===== src/rtl/packer_config_sequencer.sv =====
// Config-bus sequencer: buffers (id, byte, last) program entries and replays them on configId/configData with tracing paused.
// Latency: commit at edge t -> busy/tracing=0 at t+1, first byte at t+1+DRAIN_CYCLES, one byte per cycle, one GAP per block, one DONE cycle.
// Backpressure: wr_ready only in IDLE with FIFO not full; commit/flush outside IDLE are ignored. Optional macro: PACKER_CFG_REPLAY_EN.
module packer_config_sequencer #(
  parameter int         MAX_CHAINS     = 4,
  parameter int         DEPTH          = 32,
  parameter int         DRAIN_CYCLES   = 4,
  parameter logic [7:0] IDLE_CONFIG_ID = 8'hFF
) (
  input  logic       clk,
  input  logic       reset,
  input  logic       tracing_req,
  input  logic       wr_valid,
  output logic       wr_ready,
  input  logic [7:0] wr_id,
  input  logic [7:0] wr_data,
  input  logic       wr_last,
  input  logic       commit,
  input  logic       flush,
  output logic       busy,
  output logic       done,
  output logic       error,
  output logic       tracing,
  output logic [7:0] configId,
  output logic [7:0] configData
);

  localparam int AW  = $clog2(DEPTH);
  localparam int CW  = AW + 1;
  localparam int DCW = $clog2(DRAIN_CYCLES + 1);

  if (DEPTH < 2 * MAX_CHAINS || (1 << AW) != DEPTH) begin : g_bad_depth
    $error("DEPTH must be a power of two holding at least one full packer program");
  end
  if (DRAIN_CYCLES < 1) begin : g_bad_drain
    $error("DRAIN_CYCLES must be at least 1");
  end

  typedef struct packed {
    logic [7:0] id;
    logic [7:0] data;
    logic       last;
  } entry_t;

  typedef enum logic [2:0] {S_IDLE, S_DRAIN, S_STREAM, S_GAP, S_DONE} state_t;

  entry_t         mem_q [DEPTH];
  state_t         state_q, state_d;
  logic [DCW-1:0] drain_cnt_q, drain_cnt_d;
  logic [AW-1:0]  wr_ptr_q, wr_ptr_d, rd_ptr_q, rd_ptr_d;
  logic [CW-1:0]  count_q, count_d;
  logic           last_q, last_d;
  logic           wr_ready_q, wr_ready_d, busy_q, busy_d, done_q, done_d;
  logic           error_q, error_d, tracing_q, tracing_d;
  logic [7:0]     cfg_id_q, cfg_id_d, cfg_data_q, cfg_data_d;
  logic           wr_fire, pop, start, do_flush;
  entry_t         head;
  logic [CW-1:0]  cur_rem;

  assign wr_fire = wr_valid & wr_ready_q;

`ifdef PACKER_CFG_REPLAY_EN
  // Replay reads through its own pointer so the stored program survives the sequence.
  logic [AW-1:0] rp_q, rp_d;
  logic [CW-1:0] rem_q, rem_d;
  assign head    = mem_q[rp_q];
  assign cur_rem = rem_q;
`else
  assign head    = mem_q[rd_ptr_q];
  assign cur_rem = count_q;
`endif

  // Sequencer next-state, bus outputs and pop decision.
  always_comb begin
    state_d     = state_q;
    drain_cnt_d = drain_cnt_q;
    last_d      = last_q;
    pop         = 1'b0;
    start       = 1'b0;
    do_flush    = 1'b0;
    done_d      = 1'b0;
    error_d     = 1'b0;
    cfg_id_d    = IDLE_CONFIG_ID;
    cfg_data_d  = 8'h00;
    case (state_q)
      S_IDLE: begin
        if (flush) begin
          do_flush = 1'b1;
          error_d  = commit;
        end else if (commit) begin
          if (count_q != '0 || wr_fire) begin
            state_d     = S_DRAIN;
            drain_cnt_d = DCW'(DRAIN_CYCLES);
            start       = 1'b1;
          end else begin
            error_d = 1'b1;
          end
        end
      end
      S_DRAIN: begin
        drain_cnt_d = drain_cnt_q - 1'b1;
        if (drain_cnt_d == '0) begin
          state_d = S_STREAM;
          pop     = 1'b1;
        end
      end
      S_STREAM: begin
        if (last_q) state_d = S_GAP;
        else        pop     = 1'b1;
      end
      S_GAP: begin
        if (cur_rem != '0) begin
          state_d = S_STREAM;
          pop     = 1'b1;
        end else begin
          state_d = S_DONE;
          done_d  = 1'b1;
        end
      end
      S_DONE:  state_d = S_IDLE;
      default: state_d = S_IDLE;
    endcase
    // The byte popped here is shown next cycle; the final entry always closes a block.
    if (pop) begin
      cfg_id_d   = head.id;
      cfg_data_d = head.data;
      last_d     = head.last | (cur_rem == CW'(1));
    end
    busy_d    = (state_d != S_IDLE);
    tracing_d = (state_d == S_IDLE) ? tracing_req : 1'b0;
  end

  // FIFO pointer and occupancy bookkeeping; writes and pops never share a cycle.
  always_comb begin
    wr_ptr_d = wr_ptr_q;
    rd_ptr_d = rd_ptr_q;
    count_d  = count_q;
`ifdef PACKER_CFG_REPLAY_EN
    rp_d  = rp_q;
    rem_d = rem_q;
    if (start) begin
      rp_d  = rd_ptr_q;
      rem_d = count_q + CW'(wr_fire);
    end else if (pop) begin
      rp_d  = rp_q + 1'b1;
      rem_d = rem_q - 1'b1;
    end
`endif
    if (do_flush) begin
      // A write presented alongside flush is discarded with the rest.
      wr_ptr_d = '0;
      rd_ptr_d = '0;
      count_d  = '0;
    end else begin
      if (wr_fire) begin
        wr_ptr_d = wr_ptr_q + 1'b1;
        count_d  = count_q + 1'b1;
      end
`ifndef PACKER_CFG_REPLAY_EN
      if (pop) begin
        rd_ptr_d = rd_ptr_q + 1'b1;
        count_d  = count_d - 1'b1;
      end
`endif
    end
    wr_ready_d = (state_d == S_IDLE) && (count_d < CW'(DEPTH));
  end

  // Program storage; no reset needed since occupancy is tracked separately.
  always_ff @(posedge clk) begin
    if (wr_fire && !do_flush) mem_q[wr_ptr_q] <= '{id: wr_id, data: wr_data, last: wr_last};
  end

  // State and registered outputs with synchronous reset.
  always_ff @(posedge clk) begin
    if (reset) begin
      state_q     <= S_IDLE;
      drain_cnt_q <= '0;
      wr_ptr_q    <= '0;
      rd_ptr_q    <= '0;
      count_q     <= '0;
      last_q      <= 1'b0;
      wr_ready_q  <= 1'b0;
      busy_q      <= 1'b0;
      done_q      <= 1'b0;
      error_q     <= 1'b0;
      tracing_q   <= 1'b0;
      cfg_id_q    <= IDLE_CONFIG_ID;
      cfg_data_q  <= 8'h00;
`ifdef PACKER_CFG_REPLAY_EN
      rp_q        <= '0;
      rem_q       <= '0;
`endif
    end else begin
      state_q     <= state_d;
      drain_cnt_q <= drain_cnt_d;
      wr_ptr_q    <= wr_ptr_d;
      rd_ptr_q    <= rd_ptr_d;
      count_q     <= count_d;
      last_q      <= last_d;
      wr_ready_q  <= wr_ready_d;
      busy_q      <= busy_d;
      done_q      <= done_d;
      error_q     <= error_d;
      tracing_q   <= tracing_d;
      cfg_id_q    <= cfg_id_d;
      cfg_data_q  <= cfg_data_d;
`ifdef PACKER_CFG_REPLAY_EN
      rp_q        <= rp_d;
      rem_q       <= rem_d;
`endif
    end
  end

  assign wr_ready   = wr_ready_q;
  assign busy       = busy_q;
  assign done       = done_q;
  assign error      = error_q;
  assign tracing    = tracing_q;
  assign configId   = cfg_id_q;
  assign configData = cfg_data_q;

endmodule


===== config.mk =====
export PLATFORM = asap7
export DESIGN_NAME = packer_config_sequencer
export DESIGN_NICKNAME = d
export VERILOG_FILES = /design/src/rtl/packer_config_sequencer.sv
export SDC_FILE = /design/constraint.sdc
export NUM_CORES = 1
export LEC_CHECK = 0
export BUFFER_PORTS_ARGS = -buffer_cell BUFx4_ASAP7_75t_R
export CAP_MARGIN = 20
export CORE_UTILIZATION = 60
export CORNER = BC
export DETAILED_ROUTE_END_ITERATION = 8
export PLACE_DENSITY = 0.77
export RECOVER_POWER = 50
export SYNTH_ARGS = -nofsm -noshare
export SYNTH_HDL_FRONTEND = slang
export SYNTH_SLANG_ARGS = --single-unit

===== constraint.sdc =====
# times in ps, capacitances in fF
create_clock -name clk -period 427 [get_ports clk]
set_input_delay 128.1 -clock clk [delete_from_list [all_inputs] [get_ports clk]]
set_output_delay 128.1 -clock clk [all_outputs]
set_load 1 [all_outputs]

## After elaboration in Yosys (flattened, before gate mapping)

Memories as Yosys holds them, arrays and structs flattened. A register that Yosys moved wholly into a read port is not among the register bits.
Index checks and enable logic that the tools add are counted.

- $lt $le $gt $ge: 1
- Bitwise logic cells: 6
- Multiplexer cells: 29
- Eq/ne operators: 7
- Reduce and logical (&&, ||, !) cells: 16
- Add/sub/neg operators: 5

Operators with widths:

| operator | count |
|---|---|
| two-way mux 3 bit | 9 |
| two-way mux 6 bit | 4 |
| case mux 3 bit (4 select lines) | 1 |
| two-way mux 1 bit | 11 |
| adder 5 x 1 -> 5 bit (second input constant) | 2 |
| two-way mux 5 bit | 2 |
| OR reduction 2 bit | 5 |
| zero test 3 bit | 3 |
| adder 6 x 1 -> 6 bit (second input constant) | 1 |
| == test 3 x 2 -> 1 bit (second input constant) | 2 |
| == test 6 x 1 -> 1 bit (second input constant) | 1 |
| < comparator 6 bit (second input constant) | 1 |
| inequality test 2 bit (second input constant) | 3 |
| case mux 3 bit (2 select lines) | 1 |
| nonzero test 6 bit | 1 |
| subtractor 6 x 1 -> 6 bit (second input constant) | 1 |
| NOT 1 bit | 4 |
| AND reduction 4 bit | 1 |
| == test 3 x 1 -> 1 bit (second input constant) | 1 |
| case mux 1 bit (3 select lines) | 1 |
| nonzero test 3 bit | 1 |
| subtractor 3 x 1 -> 3 bit (second input constant) | 1 |
| logical AND 1 bit | 2 |
| nonzero test 2 bit | 1 |
| 4 further kinds | 4 |

- Memories: 1
- Bits in registers: 44
- Output and inout bits: 21
- Memory bits (writable): 544

Memory list:

| memory | words | width | rd ports | clocked after Yosys merged registers in | wr ports | RTL line | text |
|---|---|---|---|---|---|---|---|
| mem_q | 32 | 17 | 1 | 1 | 1 | 47 | `entry_t mem_q [DEPTH];` |

## Depth between registers and ports, before layout

Gate-level depths: netlist (run 1).

- Depth in word-level cells: 9
- Gate-level depth with buffers: 9
- Gate-level depth less buffers: 6

## Worst setup path after synthesis (run 1)

Ideal clock, no wire load.

- Kind: in2reg
- Start point: input port wr_valid
- End point: memory mem_q[31][3] (netlist bit)
- Setup slack: 120.4 ps
- Buffers on the path: 3
- Data required time: 411.9 ps
- Arrival: 291.5 ps
- Setup time: 15.1 ps
- Stages on the path: 8
- Cells stage by stage: INVx1 OR4x1 BUFx2 OR5x1 BUFx2 BUFx2 NAND2x1 OA21x2

- Word-level cells in the longest chain between the ends: 4

Ends and longest elaborated chain:

| element | RTL line | text |
|---|---|---|
| start: declaration | 13 | `input logic wr_valid,` |
| AND 1 bit | 60 | `assign wr_fire = wr_valid & wr_ready_q;` |
| logical AND 1 bit | 171 | `if (wr_fire && !do_flush) mem_q[wr_ptr_q] <= '{id: wr_id, data: wr_data, last: wr_last};` |
| two-way mux 1 bit | 171 |  |
| two-way mux 1 bit (implied by the code) | 171 |  |
| end: declaration | 47 |  |

Every way passes these cells.

==> results.toml, run 1 <==
[yosys]
synth_nets = 3263
mappedNetlistArea_um2 = 406
yosys_warnings = 1
ys.flop_type = "DFFHQNx1_ASAP7_75t_R"
netlist_top_cells_area = "DFFHQNx1_ASAP7_75t_R (43%), NAND2x1_ASAP7_75t_R (13%), OA21x2_ASAP7_75t_R (12%)"
top_area_cell_type_share_of_the_netlist_area_pct = 42.6
netlist-cell-type-count = 33
synth_common_cells = "NAND2x1_ASAP7_75t_R (614), DFFHQNx1_ASAP7_75t_R (593), OA21x2_ASAP7_75t_R (467), INVx1_ASAP7_75t_R (302), OA211x2_ASAP7_75t_R (268)"
netlist.top_cell.by_area = "DFFHQNx1_ASAP7_75t_R"
yosys_register_bits = 593
asyncSetResetFlopFracSynth_pct = 0
postSynthAreaPerCell_um2 = 0.125
synth_most_common_cell = "NAND2x1_ASAP7_75t_R"
syn_inst = 3240
yosysSeqAreaShare_pct = 42.6

[floorplan]
core-area_um2 = 673
floorplan.die_area_um2 = 784
chipHeight_um = 28.0
top_level_ports = 44
die_width_um = 28.0
rows = 96
start_util_pct = 60.3

[clock_network]
ctsLongestPathBuffers = 3
clk_transition_reported_paths_ps = 14
clk-insertion-delay-late_ps = 81
cts_repair_resize_count = 0
cts-root-buf = "BUFx8_ASAP7_75t_R"
clock_tree_from_tritoncts = "done"
htreeDepth = 1
cts_buffers = 31
hold_buffers = 0
post_cts_setup_inserts = 0
tritoncts_num_sinks = 593

[cells_and_area]
fraction_of_layout_cells_with_a_size_suffix_above_1_pct = 30.6
finalCoreUtilization_pct = 61.2
seqCellArea_um2 = 173
multiInputGateArea_um2 = 196
num_antenna_cells = 0
syn2layout_area_growth_pct = 1.55
n_fill_cell = 3438
final_net_count = 3092

[critical_path]
worst-r2r-setup-slack_ps = 98
critical_path_buf_inv_count = 3
crit_path_frequent_cell = "BUFx3_ASAP7_75t_R"
worst-setup-path-type = "reg2reg"
worst_ep_arrival_ps = 401
critPathSlowestCell = "INVx1_ASAP7_75t_R"
critical_path.top_delay_family = "buffers and inverters"
cp_slowest_stage_delay_ps = 89
worstSetupEndpointType = "flop"
startpoint_type = "flop"
crit_required_ps = 499
crit_path_cell_trace = "BUFx3 > INVx1 > BUFx3 > OA211x2 > OR3x1 > AO21x1"
critical_path_peak_fanout = 39

[routing]
drt_first_iter_violations = 680
vias_per_cell = 8.15
drcViolationCount = 0
drtPass1Iterations = 6
finalWirelength_mm = 8.43
via_count = 27100
drt-wirelength-per-cell_um = 2.53
route.antenna.remaining_nets = 0

[sta]
setup_viol = 0
fmax_ghz = 3.04
post-route-worst-setup-slack_ps = 97.9
grt_setup_unrepaired = "false"
finalWorstPathRequiredPeriod_ps = 329
finalHoldViolCount = 0
timing.final.crit_share_pct = 77.1
finalSetupTns_ps = 0
final.setup_skew_ps = 11.0
maxSlewViolCount = 0
slew_headroom_pct = 32.0
max_slew.worst_pin.slew_ps = 218

[worst_hold_path]
min-delay-path-class = "reg2reg"

[placement]
gp_congestion = 0.576
portBuffers = 43
placement.setup.worst_slack_ps = 62.3
dp_hpwl_mm = 5.11

[run]
drv.max_cap_violation_count = 0

[power]
pwr_density_cell_nw_per_um2 = 9910
cellLeakagePower_nw = 301
ir_drop_uv = 4890

[grt]
first_global_vias = 24200
global_route_usage_sum_pct = 12.5
grt-ovfl-total = 0
first_pass_grt_wire_length_mm = 12.9
grt_start_max_net_pins = 121

[outcome]
outcome = "complete, no violations"
cell families (layout without fill, tap and decap cells):
family,after synthesis,in the layout,synth area share (%)
DFF,593,593,42.6
and+or+nand+nor,1027,1027,22.3
AOI/OAI and AO/OA,1009,1009,25.7
buffers and inverters,600,447,8.95
xor gates and xnor gates,11,11,0.435
registers in the layout, indices dropped and copies added (netlist names), named ones only:
signal / flops
busy: 1
configData: 8
configId: 8
count_q: 6
done: 1
drain_cnt_q: 3
error: 1
last_q: 1
mem_q: 544
rd_ptr_q: 5
state_q: 3
tracing: 1
wr_ptr_q: 5
wr_ready: 1
path summary, 6_finish.rpt:
check                                             start                 endpoint  depth (start not counted)
worst max-delay path                               flop   configId[4]$_SDFF_PP1_                          6
worst min-delay path            mem_q[26][11]$_DFFE_PP_  mem_q[26][11]$_DFFE_PP_                          2
worst max register to register                     flop   configId[4]$_SDFF_PP1_                          6
worst min register to register  mem_q[26][11]$_DFFE_PP_  mem_q[26][11]$_DFFE_PP_                          2
power breakdown:
group	total (mW)	internal, mW	switching, mW	leakage, nW
Clock	1.60	0.865	0.731	13.1
Combinational	0.288	0.149	0.139	207
Sequential	2.20	2.16	0.0330	80.8
layout make-up:
cell class | instances | area share (%)
Multi-Input combinational cell | 2047 | 47.7
Sequential cell | 593 | 42.0
Inverter | 303 | 3.22
Clock buffer | 49 | 3.16
Timing Repair Buffer | 93 | 2.18
Tap cell | 241 | 1.71
Clock inverter | 2 | 0.106
through the flow:
stage	hold WS, ps	instance area (µm²)	power (mW)	instances
floorplan	43.6	406	2.51	3240
CTS	45.1	413	4.09	3328
finish	45.1	412	4.08	3328
global route	46.1	412	4.15	3328
detailed placement	44.5	399	2.56	3277
global placement	44.4	399	2.56	3277
worst min-delay path: stages (launching register included):
cell and delay (ps):
DFFHQNx1_ASAP7_75t_R 39, NAND2x1_ASAP7_75t_R 7, OA21x2_ASAP7_75t_R 11
layer usage:
metal / vias to the layer above / routed length (µm) / global-route usage (%)
M1: 10400 / - / -
M7: - / 0 / 0
M4: 108 / 968 / 2.01
M2: 14900 / 3190 / 31.1
M3: 1698 / 4140 / 25.9
M5: 0 / 132 / 1.60
M6: 0 / 0 / 0
placed cells by master (no fill, tap or decap), types with 8 or more instances in the layout:
cell                  instances
NOR2x1_ASAP7_75t_R           98
OR3x1_ASAP7_75t_R           157
XNOR2x2_ASAP7_75t_R           8
BUFx16f_ASAP7_75t_R          28
BUFx12_ASAP7_75t_R           10
OR2x2_ASAP7_75t_R            10
BUFx4_ASAP7_75t_R            43
NAND2x1_ASAP7_75t_R         614
AND3x1_ASAP7_75t_R           79
OAI21x1_ASAP7_75t_R          16
BUFx3_ASAP7_75t_R            20
OR4x1_ASAP7_75t_R            11
OA21x2_ASAP7_75t_R          467
INVx1_ASAP7_75t_R           302
AO21x1_ASAP7_75t_R          246
AND2x2_ASAP7_75t_R           39
BUFx6f_ASAP7_75t_R            9
AND4x1_ASAP7_75t_R           11
BUFx2_ASAP7_75t_R            23
DFFHQNx1_ASAP7_75t_R        590
OA211x2_ASAP7_75t_R         268
(Power assumes the default switching activity.)
==> run 2, diff against run 1 <==
- clock period: 427 -> 340 ps (I/O delays scaled with it)
==> results.toml, run 2 (same netlist as run 1, synthesis figures left out) <==
[outcome]
outcome = "complete, no violations"

[routing]
drcViolationCount = 0
via_count = 27400
route.antenna.remaining_nets = 0
drtPass1Iterations = 4
finalWirelength_mm = 8.55
drt-wirelength-per-cell_um = 2.53
drt_first_iter_violations = 723
vias_per_cell = 8.11

[cells_and_area]
seqCellArea_um2 = 173
flip_flop_count_of_the_largest_register_all_copies_and_words_added = 544
layout.cells.most_common = "NAND2x1_ASAP7_75t_R"
syn2layout_area_growth_pct = 2.33
final_net_count = 3133
fraction_of_layout_cells_with_a_size_suffix_above_1_pct = 31.6
stdcell_count = 3373
num_antenna_cells = 0
registers.top_by_ff_count = "mem_q"
mostFrequentLayoutCells = "NAND2x1_ASAP7_75t_R (614), DFFHQNx1_ASAP7_75t_R (590), OA21x2_ASAP7_75t_R (467), INVx1_ASAP7_75t_R (302), OA211x2_ASAP7_75t_R (268)"
multiInputGateArea_um2 = 196
n_fill_cell = 3447

[worst_hold_path]
hp-start = "reset"
hold_end = "drain_cnt_q[1]$_SDFFE_PP0P_"
min-delay-path-class = "in2reg"
hold_depth = 2

[power]
report.power.total_mw = 5.01
ir_drop_uv = 7100
pwr_density_cell_nw_per_um2 = 12100
cellLeakagePower_nw = 307

[sta]
finalSetupTns_ps = 0
timing.final.crit_share_pct = 96.0
fmax_ghz = 3.06
maxSlewViolCount = 0
final.setup_skew_ps = 10.3
slew_headroom_pct = 34.4
finalWorstPathRequiredPeriod_ps = 327
max_slew.worst_pin.slew_ps = 210
grt_setup_unrepaired = "false"
setup_viol = 0
finalHoldViolCount = 0

[clock_network]
cts_repair_resize_count = 0
cts_buffers = 30
htreeDepth = 1
clk_transition_reported_paths_ps = 15
clock_tree_from_tritoncts = "done"
tritoncts_num_sinks = 593
clk-insertion-delay-late_ps = 81
cts-root-buf = "BUFx8_ASAP7_75t_R"
post_cts_setup_inserts = 0
hold_buffers = 0
ctsLongestPathBuffers = 3

[critical_path]
worst-setup-path-type = "reg2reg"
crit-reg2reg-capture = "configData[4]$_SDFF_PP0_"
worst-r2r-setup-slack_ps = 13
crit_required_ps = 408
crit_path_cell_trace = "BUFx6f > BUFx3 > NAND2x1 > OA211x2 > OR3x1 > AND3x1 > OR3x1 > AND3x1"
critPathSlowestCell = "DFFHQNx3_ASAP7_75t_R"
critical_path_peak_fanout = 70
startpoint_type = "flop"
worstSetupEndpointType = "flop"
cp_slowest_stage_delay_ps = 70
reg2reg_depth = 8
worst_ep_arrival_ps = 394

[placement]
portBuffers = 43
placed_cells_incl_taps = 3319
dp_hpwl_mm = 5.34
gp_congestion = 0.573

[floorplan]
core-area_um2 = 673
floorplan.die_area_um2 = 784
die_width_um = 28.0
rows = 96
chipHeight_um = 28.0
start_util_pct = 60.3
top_level_ports = 44

[grt]
first_pass_grt_wire_length_mm = 13.1
grt_start_max_net_pins = 82
grt-ovfl-total = 0
first_global_vias = 24600
global_route_usage_sum_pct = 12.7

[run]
drv.max_cap_violation_count = 0
-- run 2: changes by cell type in the layout (fill, tap and decap cells not counted) --
cell	previous run	this run
BUFx6f_ASAP7_75t_R	9	18
BUFx2_ASAP7_75t_R	23	34
BUFx4f_ASAP7_75t_R	5	9
INVx6_ASAP7_75t_R	1	0
BUFx12_ASAP7_75t_R	10	2
INVx3_ASAP7_75t_R	0	6
BUFx3_ASAP7_75t_R	20	44
-- run 2: how the worst max path moves through the flow --
stage,startpoint,end,slack [ps],cells past startpoint
floorplan,wr_valid,mem_q[31][3]$_DFFE_PP_,60,8
global placement,wr_valid,mem_q[3][10]$_DFFE_PP_,33,9
detailed placement,wr_valid,mem_q[3][9]$_DFFE_PP_,29,9
CTS,flop,configId[0]$_SDFF_PP1_,63,8
global route,flop,configData[4]$_SDFF_PP0_,22,8
finish,flop,configData[4]$_SDFF_PP0_,13,8
-- run 2: layer usage --
metal / share of wire [%] / routed length (µm) / vias up / GRT usage [%]
M1: - / - / 10500 / -
M6: 0.047 / 4 / 0 / 0
M4: 11 / 963 / 121 / 2.19
M5: 1.7 / 148 / 2 / 1.71
M7: 0 / 0 / - / 0
M2: 38 / 3250 / 15200 / 31.5
M3: 49 / 4180 / 1584 / 26.1
-- run 2: area by class of cell --
cell class | count | share of cell area [%]
multi-input cells | 2047 | 47.3
well taps | 241 | 1.69
flip-flops and latches | 593 | 41.7
clock buffers | 47 | 2.83
repair buffers | 135 | 3.14
clock inverters | 7 | 0.183
inverters | 303 | 3.20
-- run 2: critical path, delay by kind of cell, from the launching register on --
family                 cells  cell delay, ps
AND/OR/NAND/NOR            5              73
buffers and inverters      2              80
AO/OA/AOI/OAI              1              21
flip-flops                 1              70
-- run 2: stage by stage --
step                      hold WS, ps  instance area (µm²)  util, %  worst slack (ps)
after global placement           44.5                  404     60.1              32.6
final                            36.5                  415     61.7              13.4
after global routing             31.1                  415     61.7              21.8
after detailed placement         44.5                  404     60.1              28.5
after CTS                        32.4                  417     61.9              62.8
after floorplan                  43.6                  406        -              59.5
-- run 2: power by group --
group          internal (mW)  leakage, nW  switching [mW]
Combinational          0.188          214           0.170
Clock                  0.970         11.9           0.922
Sequential              2.72         80.8          0.0418
Total                   3.88          307            1.13
==> run 3, diff against run 2 <==
- CORE_UTILIZATION: 60 -> 57
- PLACE_DENSITY: 0.77 -> 0.76
- clock period: 340 -> 300 ps (I/O delays scaled with it)
==> results.toml, run 3 (same netlist as run 1, synthesis figures left out) <==
[critical_path]
critical_path_peak_fanout = 26
startpoint_type = "flop"
crit_required_ps = 366
critPathSlowestCell = "DFFHQNx1_ASAP7_75t_R"
critical_path.top_delay_family = "simple AND/OR/NAND/NOR gates"
crit_path_cell_trace = "AND3x1 > NAND2x1 > AND4x1 > BUFx2 > NAND2x1 > BUFx2 > NAND2x1 > OA21x2"
critical_path_buf_inv_count = 2
crit_path_frequent_cell = "NAND2x1_ASAP7_75t_R"
worst-setup-path-type = "reg2reg"
worst_ep_arrival_ps = 345
cp_slowest_stage_delay_ps = 58
worstSetupEndpointType = "flop"

[floorplan]
chipHeight_um = 28.7
top_level_ports = 44
core-area_um2 = 704
start_util_pct = 57.6
die_width_um = 28.7
rows = 98
floorplan.die_area_um2 = 823

[sta]
grt_setup_unrepaired = "false"
fmax_ghz = 3.59
final.setup_skew_ps = 9.92
setup_viol = 0
max_slew.worst_pin.slew_ps = 136
finalWorstPathRequiredPeriod_ps = 279
slew_headroom_pct = 57.4
finalSetupTns_ps = 0
timing.final.crit_share_pct = 92.9
finalHoldViolCount = 0
maxSlewViolCount = 0

[routing]
drtPass1Iterations = 4
drcViolationCount = 0
route.antenna.remaining_nets = 0
vias_per_cell = 8.09
drt-wirelength-per-cell_um = 2.52
drt_first_iter_violations = 692
via_count = 27500
finalWirelength_mm = 8.58

[power]
combPwrFrac_pct = 7.2
switching_part_of_the_total_pct = 22.7
ir_drop_uv = 9400
seqPwrFrac_pct = 55.9
cellLeakagePower_nw = 311
power.clock.fraction_pct = 36.9
p_sw_mw = 1.27
pwr_density_cell_nw_per_um2 = 13400
internal_power_mw = 4.33

[clock_network]
clk_transition_reported_paths_ps = 14
htreeDepth = 1
cts-root-buf = "BUFx8_ASAP7_75t_R"
cts_repair_resize_count = 0
hold_buffers = 0
cts_buffers = 31
ctsLongestPathBuffers = 3
post_cts_setup_inserts = 0
clock_tree_from_tritoncts = "done"
tritoncts_num_sinks = 593
clk-insertion-delay-late_ps = 80

[cells_and_area]
stdcell_count = 3402
num_antenna_cells = 0
final_net_count = 3159
finalCoreUtilization_pct = 59.3
layout.cells.most_common = "NAND2x1_ASAP7_75t_R"
mostFrequentLayoutCells = "NAND2x1_ASAP7_75t_R (614), DFFHQNx1_ASAP7_75t_R (590), OA21x2_ASAP7_75t_R (467), INVx1_ASAP7_75t_R (302), OA211x2_ASAP7_75t_R (268)"
syn2layout_area_growth_pct = 2.88
fraction_of_layout_cells_with_a_size_suffix_above_1_pct = 32.2
flip_flop_count_of_the_largest_register_all_copies_and_words_added = 544
registers.top_by_ff_count = "mem_q"

[grt]
grt_start_max_net_pins = 51
grt-ovfl-total = 0
global_route_usage_sum_pct = 12.2
grt_util_m4_pct = 2.20
grt.m2_usage_pct = 30.5
first_global_vias = 24600
grt_util_m3_pct = 25.3
globalRoute.busiestLayer = "M2"
first_pass_grt_wire_length_mm = 13.2

[placement]
dp_hpwl_mm = 5.51
placed_cells_incl_taps = 3349
portBuffers = 43
gp_congestion = 0.583

[run]
drv.max_cap_violation_count = 0

[outcome]
outcome = "complete, no violations"

[worst_hold_path]
min-delay-path-class = "in2reg"
run 3: power groups by stage:
stage,sequential (mW),combinational (mW),clock [mW]
finish,3.13,0.404,2.07
global route,3.13,0.421,2.15
CTS,3.13,0.405,2.07
detailed placement,3.24,0.403,0
global placement,3.23,0.399,0
floorplan,3.23,0.346,0
run 3: stage by stage:
| stage | setup WS, ps | cell area [µm²] | hold slack (ps) | power [mW] |
|---|---|---|---|---|
| after CTS | 40.1 | 419 | 19.3 | 5.61 |
| after detailed placement | 15.0 | 407 | 44.4 | 3.64 |
| after floorplan | 31.5 | 406 | 43.6 | 3.58 |
| after global placement | 16.7 | 407 | 44.5 | 3.63 |
| after global routing | 11.6 | 417 | 19.9 | 5.70 |
| final | 21.3 | 417 | 23.5 | 5.60 |
run 3: cell type report:
type,count,area [µm²]
fill,3595,287
multi-input combinational,2047,196
sequential,593,173
timing repair buffer,160,16.0
inverter,303,13.3
clock buffer,48,11.2
tap,246,7.17
clock inverter,5,0.437
run 3: per-layer routing:
layer / vias to the layer above / routed length, µm
M4: 97 / 1030
M1: 10500 / -
M5: 0 / 113
M3: 1700 / 4210
M7: - / 0
M2: 15200 / 3230
M6: 0 / 0
run 3: worst reg2reg max path, stage delays in order, from the launching register on:
cell	delay [ps]
DFFHQNx1_ASAP7_75t_R	58
AND3x1_ASAP7_75t_R	25
NAND2x1_ASAP7_75t_R	20
AND4x1_ASAP7_75t_R	25
BUFx2_ASAP7_75t_R	28
NAND2x1_ASAP7_75t_R	14
BUFx2_ASAP7_75t_R	40
NAND2x1_ASAP7_75t_R	38
OA21x2_ASAP7_75t_R	18
run 3: worst paths after layout:
path                                        startpoint                          end  slack [ps]  depth (start not counted)
worst max-delay path             state_q[1]$_SDFF_PP0_       mem_q[18][5]$_DFFE_PP_          21                          8
worst min-delay path                             reset  drain_cnt_q[1]$_SDFFE_PP0P_          24                          2
worst max register to register   state_q[1]$_SDFF_PP0_       mem_q[18][5]$_DFFE_PP_          21                          8
worst min register to register  mem_q[25][3]$_DFFE_PP_       mem_q[25][3]$_DFFE_PP_          45                          2
